## src/rtl/pc_gen.sv

```systemverilog
// pc_gen: program-counter generator at the head of the fetch stage.
// Holds the architectural PC and selects the next PC from: exception vector,
// exception return, J-type jump, register jump, conditional branch, or PC+4.
// Optional build macro: ALIGN_CHECK_EN adds a misaligned-target trap on
// register jumps and exception returns (output misalign).
module pc_gen #(
  parameter int          WIDTH      = 32,
  parameter logic [31:0] RESET_PC   = 32'h0000_3000,
  parameter logic [31:0] EXC_VECTOR = 32'h0000_4180
) (
  input  logic             clk,
  input  logic             rst_n,
  input  logic             stall,
  input  logic             halt,
  input  logic [2:0]       BrOp,
  input  logic [WIDTH-1:0] rs_data,
  input  logic [WIDTH-1:0] rt_data,
  input  logic [15:0]      immi16,
  input  logic [25:0]      target,
  input  logic             Jump,
  input  logic             JumpReg,
  input  logic             exc_req,
  input  logic             eret,
  input  logic [WIDTH-1:0] epc,
  output logic [WIDTH-1:0] PC,
  output logic [WIDTH-1:0] NPC,
  output logic [WIDTH-1:0] PC_plus_4,
  output logic             fetch_valid,
  output logic             redirect,
  output logic [1:0]       state
`ifdef ALIGN_CHECK_EN
  ,
  output logic             misalign
`endif
);

  localparam logic [1:0] ST_BOOT = 2'b00;
  localparam logic [1:0] ST_RUN  = 2'b01;
  localparam logic [1:0] ST_HALT = 2'b10;

  localparam logic [WIDTH-1:0] RESET_PC_W   = WIDTH'(RESET_PC);
  localparam logic [WIDTH-1:0] EXC_VECTOR_W = WIDTH'(EXC_VECTOR);

  // Signed branch condition; reserved and 000 encodings never take.
  function automatic logic br_eval(input logic [2:0] op,
                                   input logic signed [WIDTH-1:0] a,
                                   input logic signed [WIDTH-1:0] b);
    logic taken;
    taken = 1'b0;
    case (op)
      3'b001:  taken = (a == b);
      3'b010:  taken = (a != b);
      3'b011:  taken = (a <= 0);
      3'b100:  taken = (a > 0);
      3'b101:  taken = (a < 0);
      3'b110:  taken = (a >= 0);
      default: taken = 1'b0;
    endcase
    return taken;
  endfunction

  // Word offset sign-extended and scaled to bytes.
  function automatic logic signed [WIDTH-1:0] br_offset(input logic [15:0] imm);
    return {{(WIDTH-18){imm[15]}}, imm, 2'b00};
  endfunction

  logic [1:0]              state_q, state_d;
  logic [WIDTH-1:0]        pc_q, pc_d;
  logic [WIDTH-1:0]        pc_plus4;
  logic [WIDTH-1:0]        br_tgt;
  logic [WIDTH-1:0]        jmp_tgt;
  logic signed [WIDTH-1:0] rs_s, rt_s;
  logic                    br_taken;
  logic [WIDTH-1:0]        npc;
  logic                    redir;
`ifdef ALIGN_CHECK_EN
  logic                    mis;
`endif

  assign rs_s     = signed'(rs_data);
  assign rt_s     = signed'(rt_data);
  assign pc_plus4 = pc_q + WIDTH'(4);
  assign br_tgt   = pc_plus4 + $unsigned(br_offset(immi16));
  assign jmp_tgt  = {pc_q[WIDTH-1:28], target, 2'b00};
  assign br_taken = br_eval(BrOp, rs_s, rt_s);

  // Next-PC source selection in priority order; valid in every state.
  always_comb begin
    npc   = pc_plus4;
    redir = 1'b0;
`ifdef ALIGN_CHECK_EN
    mis   = 1'b0;
`endif
    if (exc_req) begin
      npc   = EXC_VECTOR_W;
      redir = 1'b1;
    end else if (eret) begin
      npc   = epc;
      redir = 1'b1;
`ifdef ALIGN_CHECK_EN
      if (epc[1:0] != 2'b00) begin
        npc = EXC_VECTOR_W;
        mis = 1'b1;
      end
`endif
    end else if (Jump) begin
      npc   = jmp_tgt;
      redir = 1'b1;
    end else if (JumpReg) begin
      npc   = rs_data;
      redir = 1'b1;
`ifdef ALIGN_CHECK_EN
      if (rs_data[1:0] != 2'b00) begin
        npc = EXC_VECTOR_W;
        mis = 1'b1;
      end
`endif
    end else if (br_taken) begin
      npc   = br_tgt;
      redir = 1'b1;
    end
  end

  // Control state and PC next-state: exceptions override stall and wake HALT.
  always_comb begin
    state_d = state_q;
    pc_d    = pc_q;
    case (state_q)
      ST_BOOT: state_d = ST_RUN;
      ST_RUN: begin
        if (exc_req) begin
          pc_d = EXC_VECTOR_W;
        end else begin
          if (!stall) pc_d = npc;
          if (halt)   state_d = ST_HALT;
        end
      end
      ST_HALT: begin
        if (exc_req) begin
          state_d = ST_RUN;
          pc_d    = EXC_VECTOR_W;
        end
      end
      default: state_d = ST_BOOT;
    endcase
  end

  // PC and state registers with synchronous active-low reset.
  always_ff @(posedge clk) begin
    if (!rst_n) begin
      state_q <= ST_BOOT;
      pc_q    <= RESET_PC_W;
    end else begin
      state_q <= state_d;
      pc_q    <= pc_d;
    end
  end

  assign PC          = pc_q;
  assign NPC         = npc;
  assign PC_plus_4   = pc_plus4;
  assign redirect    = redir;
  assign state       = state_q;
  assign fetch_valid = (state_q == ST_RUN) && !stall;
`ifdef ALIGN_CHECK_EN
  assign misalign    = mis;
`endif

endmodule

```

## config.mk

```make
export PLATFORM = asap7
export DESIGN_NAME = pc_gen
export DESIGN_NICKNAME = d
export VERILOG_FILES = /design/src/rtl/pc_gen.sv
export SDC_FILE = /design/constraint.sdc
export NUM_CORES = 1
export LEC_CHECK = 0
export BUFFER_PORTS_ARGS = -buffer_cell BUFx2_ASAP7_75t_R
export CAP_MARGIN = 20
export CORE_MARGIN = 1.5
export CORE_UTILIZATION = 44
export CORNER = WC
export CTS_BUF_LIST = BUFx4_ASAP7_75t_R BUFx8_ASAP7_75t_R
export DETAILED_ROUTE_END_ITERATION = 8
export GPL_TIMING_DRIVEN = 0
export PLACE_DENSITY = 0.68
export SLEW_MARGIN = 5
export SYNTH_ARGS = -nofsm -noshare
export SYNTH_HDL_FRONTEND = slang
export SYNTH_SLANG_ARGS = --single-unit
```

## constraint.sdc

```tcl
# times in ps, capacitances in fF
create_clock -name clk -period 965 [get_ports clk]
set_input_delay 96.5 -clock clk [delete_from_list [all_inputs] [get_ports clk]]
set_output_delay 96.5 -clock clk [all_outputs]
set_load 5 [all_outputs]
```

==> flow_summary.ini, run 1 <==
[run_status]
status = finished with violations
violations = setup timing

[logic_synthesis]
ys_seq_area_share_pct = 9.041
ys_ff_latch = 34
synthArstFlopShare_pct = 0
synthesis.area_um2 = 109.7
yosys_warnings = 1
netlist.area_leader.share_pct = 10.09
netlist_instances = 964
netlist_top_cells_area = XNOR2x2, DFFHQNx1, OA21x2
postSynthAreaPerCell_um2 = 0.1138
ys_types = 48
yosysTopAreaCell = XNOR2x2
synthFlopType = DFFHQNx1
synthesis.nets = 1115

[cells_and_area]
multi_input_area_um2 = 92.36
nets = 1462
num_antenna_cells = 0
regArea_um2 = 9.914
area_delta_synth_final_pct = 30.74
drive_gt1_share_pct = 57.93
mostFrequentLayoutCells = BUFx2, INVx1, XNOR2x2, OA21x2, AO21x1
fill_cells = 1397
layout_commonest_cell = BUFx2

[hold_path]
hold_path_class = in -> reg
hold_depth = 3
holdPathEnd = state[0]
hold_start = halt

[floorplan]
io_pins = 249
die_w_um = 18.79
rows = 58
die_area_um2 = 352.9
start_util_pct = 44.41
die_h_um = 18.79
core_region_area_um2 = 246.9

[cts]
clkLatencyLatePin_ps = 84
cts_tree = built
cts_inserted_buffers = 5
cts_hold_buf = 0
h-tree-depth = 2
cts.clk_slew.worst_paths_ps = 37
clock-sinks = 34
cts-root-buf = BUFx4
cts_max_path_buffers = 2

[sta]
tightest_slew_ps = 154.9
hold_viol = 0
rsz0062_at_grt = true
hold-worst-slack_ps = 62.46
fin_crit_sh_pct = 108.8
finClkSkew_ps = 5.599
report.final.slew_viol_count = 0
period_minus_slack_ps = 1050
maxSlewHeadroom_pct = 51.59
worst_slack_ps = -85.02
setup_viol = 20
fmax_mhz = 952.4

[detailed_routing]
num_vias = 11595
wl_um = 4105
post_drt_wl_per_cell_um = 2.875
firstDrtPassIters = 4
drtAntennaViolNets = 0
drc = 0
viasPerCell = 8.120
drt_iter0_drc = 207

[job]
cap_violations = 0

[grt]
grt_pass1_wl_um = 5792
grt.overflow.total = 0
grt_usage_pct = 13.38
grt_max_degree = 13
grt_pass1_vias = 10132

[worst_setup_path]
rrSetupSlack_ps = 50
path_class = reg -> out
reg2regPathDepth = 21
critical_path_required_ps = 869
cp-end-kind = primary output
startpoint_type = flop
worstReg2RegStart = PC[2]
worstPathArrival_ps = 954
crit_fanout = 7
r2r_end = PC[26]

[placement]
gp_congestion = 0.6377
port_buffers = 243
hpwl_um = 3356
pre_cts_ws_ps = -40.50

[pwr]
p_leak_nw = 1897
vdd_drop_max_mv = 0.4846
powerDensity_nw_per_um2 = 1277
==> power by group <==
group          switching (mW)  internal, mW
sequential            0.00163        0.0350
clock                  0.0134       0.00856
combinational          0.0634        0.0592
total                  0.0784         0.103
==> critical path, cell delays in order (launching register included) <==
cell      delay [ps]
DFFHQNx1          85
BUFx3             42
BUFx3             31
OR5x1             82
OR3x1             57
BUFx6f            33
OR5x1             77
AND5x2            50
OA211x2           60
AND2x2            34
OA211x2           52
OR5x1             66
AND4x1            33
OR3x1             51
OA211x2           64
NOR2x2            18
BUFx6f            31
==> state kept, by name, indices dropped and copies added, names as in the netlist <==
signal  flops
state       2
PC         32
==> what timing repair did <==
item | CTS | global route
pin swaps | 59 | 58
setup buffers | 62 | 39
setup endpoints to repair | 22 | 21
gates resized for setup | 83 | 44
gates cloned | 1 | 0
==> layer usage <==
layer,vias up,global-route usage [%],routed length [µm]
M4,186,4.773,581
M7,-,0,0
M6,0,0,0
M3,1045,26.50,1904
M5,0,4.676,238
M2,6168,29.33,1380
M1,4196,-,-
==> cells by family (layout without fill, tap and decap cells) <==
kind of cell	count (synthesis)	after routing	synth area share, %
AOI/OAI and AO/OA	303	303	34.69
DFF	34	34	9.041
buffers and inverters	158	506	8.470
and+or+nand+nor	354	354	31.01
xor gates and xnor gates	108	108	15.82
adders and majority gates	7	7	0.9706
==> per-stage QoR <==
stage | util, % | cell area [µm²] | std cells | setup TNS (ps) | power, mW
floorplan | - | 109.9 | 964 | 0 | 0.1238
global placement | 53.05 | 131.0 | 1323 | -178.1 | 0.1526
detailed placement | 53.05 | 131.0 | 1323 | -205.6 | 0.1530
CTS | 56.35 | 139.1 | 1394 | -664.4 | 0.1789
global route | 58.06 | 143.4 | 1428 | -1415 | 0.1882
finish | 58.06 | 143.4 | 1428 | -977.8 | 0.1831
==> final cells by class <==
cell class                 count  area share, %
multi-input combinational    772          64.43
inverter                      85          2.736
clock inverter                 3         0.1729
clock buffer                   5         0.3559
tap                          116          2.359
timing repair buffer         341          18.63
sequential                    34          6.915
buffer                        72          4.404
==> cell usage after synthesis, types with 16 or more instances <==
library cell,instances
XOR2x2,37
AND2x2,48
BUFx2,68
NOR3x1,19
XNOR2x2,69
NOR2x1,44
OR2x2,21
NAND2x1,45
AND3x1,45
OA211x2,37
OA21x2,63
OR4x1,38
AO22x1,18
DFFHQNx1,34
OR3x1,51
AO21x1,56
AND4x1,18
AOI21x1,16
OAI21x1,22
INVx1,83
==> worst max path at each step <==
stage               depth (start not counted)   from      end
floorplan                                  17  PC[2]  NPC[27]
detailed placement                         18  PC[2]  NPC[23]
finish                                     16  PC[2]  NPC[28]
global route                               17  PC[2]  NPC[28]
CTS                                        18  PC[2]  NPC[23]
global placement                           18  PC[2]  NPC[23]
Power figures use the tool's default switching activity.
==> run 2: changes to the inputs <==
--- a/config.mk
+++ b/config.mk
@@ -14,5 +14,5 @@
 export DETAILED_ROUTE_END_ITERATION = 8
 export GPL_TIMING_DRIVEN = 0
-export PLACE_DENSITY = 0.68
+export PLACE_DENSITY = 0.71
 export SLEW_MARGIN = 5
 export SYNTH_ARGS = -nofsm -noshare
==> constraint.sdc (replaced) <==
# times in ps, capacitances in fF
create_clock -name clk -period 910 [get_ports clk]
set_input_delay 91 -clock clk [delete_from_list [all_inputs] [get_ports clk]]
set_output_delay 91 -clock clk [all_outputs]
set_load 1 [all_outputs]
==> flow_summary.ini, run 2 (synthesized netlist as in run 1, its figures left out) <==
[run_status]
status = finished with violations
violations = setup timing

[placement]
placed_area_um2 = 130.8
port_buffers = 243
hpwl_um = 3307
gp_congestion = 0.6475
post-place-cells = 1323

[worst_setup_path]
worstPathArrival_ps = 936
critical_path_required_ps = 819
cp-end-kind = primary output
path_class = reg -> out
startpoint_type = flop
cpMaxStageDelayCell = DFFHQNx1
crit_chain = BUFx3 > XNOR2x2 > FAx1 > FAx1 > INVx1 > BUFx3 > NAND2x2 > OAI21x1 > AND4x1 > AO32x1 > OA21x2 > OA21x2 > OA211x2 > OA21x2 > XNOR2x2 > AO221x1 > INVx1 > BUFx3
crit_fanout = 6
slowest_delay_ps = 83

[pwr]
powerDensity_nw_per_um2 = 1303
p_leak_nw = 1857
vdd_drop_max_mv = 0.6372

[detailed_routing]
firstDrtPassIters = 4
drc = 0
drtAntennaViolNets = 0
viasPerCell = 8.118
post_drt_wl_per_cell_um = 2.823
num_vias = 11600
wl_um = 4034
drt_iter0_drc = 245

[floorplan]
rows = 58
io_pins = 249
core_region_area_um2 = 246.9
die_w_um = 18.79
die_area_um2 = 352.9
start_util_pct = 44.41
die_h_um = 18.79

[cts]
cts.clk_slew.worst_paths_ps = 33
cts-root-buf = BUFx4
cts_tree = built
cts_max_path_buffers = 2
cts_hold_buf = 0
clkLatencyLatePin_ps = 84
h-tree-depth = 2
cts_inserted_buffers = 5
clock-sinks = 34

[cells_and_area]
area_delta_synth_final_pct = 29.78
regArea_um2 = 9.914
fill_cells = 1419
multi_input_area_um2 = 92.15
mostFrequentLayoutCells = BUFx2, INVx1, XNOR2x2, OA21x2, AO21x1
nets = 1463
largest_register_ffs = 32
layout_commonest_cell = BUFx2
num_antenna_cells = 0
drive_gt1_share_pct = 57.81
stdcell_count = 1429
design_area_um2 = 142.3

[grt]
grt_pass1_vias = 10269
grt_usage_pct = 13.12
grt.overflow.total = 0
grt_max_degree = 11
grt_pass1_wl_um = 5725

[sta]
worst_slack_ps = -116.9
rsz0062_at_grt = true
maxSlewHeadroom_pct = 52.77
tightest_slew_ps = 151.1
fmax_mhz = 973.8
hold_viol = 0
fin_crit_sh_pct = 112.8
finClkSkew_ps = 5.471
period_minus_slack_ps = 1027
report.final.slew_viol_count = 0
setup_viol = 21

[hold_path]
hold_path_class = in -> reg

[job]
cap_violations = 0
run 2: cell count changes in the layout (fill, tap and decap cells not counted), sizes merged:
| cell | change |
|---|---|
| INV | -2 |
| BUF | +3 |
run 2: worst paths after layout:
path         cells past startpoint   start        to  slack, ps
max reg2reg                     19   PC[3]    PC[19]         16
min                              3    halt  state[0]         61
max                             18   PC[2]   NPC[23]       -117
min reg2reg                      1  PC[31]    PC[31]         78
run 2: metrics by stage:
step | total power, mW | TNS, ps | hold WS, ps | util (%) | setup WS (ps)
6_report | 0.1855 | -1724 | 60.72 | 57.63 | -116.9
5_1_grt | 0.1906 | -2178 | 61.13 | 57.63 | -142.5
4_1_cts | 0.1815 | -1456 | 60.49 | 56.68 | -110.5
3_5_place_dp | 0.1518 | -608.0 | 77.41 | 52.96 | -72.08
3_3_place_gp | 0.1514 | -585.6 | 76.82 | 52.96 | -71.18
2_1_floorplan | 0.1214 | 0 | 74.43 | - | 3.334
run 2: area by class of cell:
class	instances	area share, %
multi-input cells	772	64.75
flip-flops and latches	34	6.967
inverters	85	2.725
plain buffers	70	4.139
clock buffers	7	0.5532
well taps	116	2.377
clock inverters	1	0.04098
repair buffers	344	18.45
run 2: timing repair:
item                       in CTS  in global routing
cloned                          1                  0
gates resized for setup        80                 25
setup buffers                  72                 31
pin swaps                      72                 36
setup endpoints to repair      24                 22
run 2: where the power goes:
group	internal, mW	total (mW)	switching [mW]	leakage (nW)
clock network	0.0124	0.0254	0.0130	13.9
logic	0.0619	0.121	0.0575	1750
registers	0.0371	0.0389	0.00168	90.4
run 2: critical path: cells and delay by family (launching register included):
| family | cells | cell delay [ps] |
|---|---|---|
| xor+xnor | 2 | 114 |
| buf+inv | 5 | 168 |
| flops | 1 | 83 |
| compound gates | 7 | 309 |
| fa+ha+maj | 2 | 109 |
| simple gates | 2 | 65 |
run 2: per-layer routing:
metal  vias up  global-route usage, %  wire length [µm]
M3        1071                  26.22              1885
M5           0                  4.492               233
M7           -                      0                 0
M4         169                  5.656               659
M2        6162                  27.70              1256
M6           0                      0                 0
M1        4198                      -                 -
==> run 3: changes to the inputs <==
- SKIP_LAST_GASP: default -> 1
==> flow_summary.ini, run 3 (synthesized netlist as in run 1, its figures left out) <==
[sta]
finalSetupTns_ps = -1712
maxSlewHeadroom_pct = 53.25
hold-worst-slack_ps = 60.56
tightest_slew_ps = 149.6
period_minus_slack_ps = 1025
hold_viol = 0
report.final.slew_viol_count = 0
setup_viol = 21
worst_slack_ps = -114.8
finClkSkew_ps = 4.745
rsz0062_at_grt = true
fin_crit_sh_pct = 112.6
fmax_mhz = 975.8

[placement]
port_buffers = 243
gp_congestion = 0.6475
hpwl_um = 3307
placed_area_um2 = 130.8
pre_cts_ws_ps = -72.08
post-place-cells = 1323

[detailed_routing]
drtAntennaViolNets = 0
wl_um = 4022
post_drt_wl_per_cell_um = 2.815
num_vias = 11452
drc = 0
viasPerCell = 8.014
drt_iter0_drc = 247
firstDrtPassIters = 4

[cells_and_area]
largest_register_ffs = 32
nets = 1463
area_delta_synth_final_pct = 29.74
mostFrequentLayoutCells = BUFx2, INVx1, XNOR2x2, OA21x2, AO21x1
num_antenna_cells = 0
drive_gt1_share_pct = 57.81
design_area_um2 = 142.3
stdcell_count = 1429
final_util_pct = 57.62
layout_commonest_cell = BUFx2

[floorplan]
die_h_um = 18.79
core_region_area_um2 = 246.9
die_w_um = 18.79
start_util_pct = 44.41
io_pins = 249
die_area_um2 = 352.9
rows = 58

[worst_setup_path]
startpoint_type = flop
critical_path_required_ps = 819
slowest_delay_ps = 100
crit_fanout = 6
cpMaxStageDelayCell = DFFHQNx1
cp-end-kind = primary output
path_class = reg -> out
crit_top_cell = OR3x1
crit_chain = BUFx3 > OR5x1 > BUFx6f > OR3x1 > BUFx6f > OR4x1 > NAND2x2 > INVx4 > OA21x2 > OR3x1 > OA211x2 > OR5x1 > AND4x1 > OR3x1 > OA211x2 > NOR2x1 > BUFx3
worstPathArrival_ps = 934

[cts]
cts-root-buf = BUFx4
clkLatencyLatePin_ps = 83
cts.clk_slew.worst_paths_ps = 33
h-tree-depth = 2
cts_tree = built
cts_inserted_buffers = 5
clock-sinks = 34
cts_max_path_buffers = 2
cts_hold_buf = 0

[grt]
grt_usage_pct = 13.12
grt_pass1_wl_um = 5725
grt_pass1_vias = 10269
grt.overflow.total = 0
grt_max_degree = 11

[pwr]
powerDensity_nw_per_um2 = 1302
total_power_mw = 0.1852
p_leak_nw = 1855
vdd_drop_max_mv = 0.6341

[job]
cap_violations = 0

[run_status]
status = finished with violations
violations = setup timing

[hold_path]
hold_path_class = in -> reg
run 3: cell count changes in the layout (fill, tap and decap cells not counted):
cell   before  now
BUFx2     355  358
BUFx3      44   41
run 3: path summary, 6_finish.rpt:
kind	from	end	slack (ps)	cells past startpoint
min	halt	state[0]	61	3
min reg2reg	PC[31]	PC[31]	78	1
max	PC[3]	NPC[28]	-115	17
max reg2reg	PC[3]	PC[19]	18	19
run 3: what timing repair did:
action | 4_1_cts | 5_1_grt
resized for setup | 80 | 22
pin swaps | 71 | 36
endpoints found under the setup margin | 24 | 22
cloned | 1 | 0
setup buffers | 72 | 31
run 3: worst max-delay path: cells and delay by family, from the launching register on:
kind | cells | cell delay [ps]
buffers and inverters | 5 | 158
and+or+nand+nor | 9 | 439
AOI/OAI and AO/OA | 3 | 151
DFF | 1 | 100
run 3: per-layer routing:
layer	vias to the layer above	GRT usage, %	wire (µm)
M7	-	0	0
M6	0	0	0
M5	0	4.492	231
M4	164	5.656	650
M3	1030	26.22	1879
M2	6059	27.70	1260
M1	4199	-	-
run 3: area by class of cell:
| class | instances | area [µm²] |
|---|---|---|
| Buffer | 70 | 5.890 |
| Clock buffer | 7 | 0.7873 |
| Clock inverter | 1 | 0.05832 |
| Fill cell | 1417 | 104.7 |
| Inverter | 85 | 3.878 |
| Multi-Input combinational cell | 772 | 92.15 |
| Sequential cell | 34 | 9.914 |
| Tap cell | 116 | 3.383 |
| Timing Repair Buffer | 344 | 26.21 |
run 3: report_power, final:
part / total, mW / leakage, nW / switching, mW / internal, mW
logic: 0.121 / 1750 / 0.0574 / 0.0618
registers: 0.0389 / 90.4 / 0.00168 / 0.0371
clock network: 0.0253 / 13.9 / 0.0129 / 0.0124
total: 0.185 / 1850 / 0.0720 / 0.111
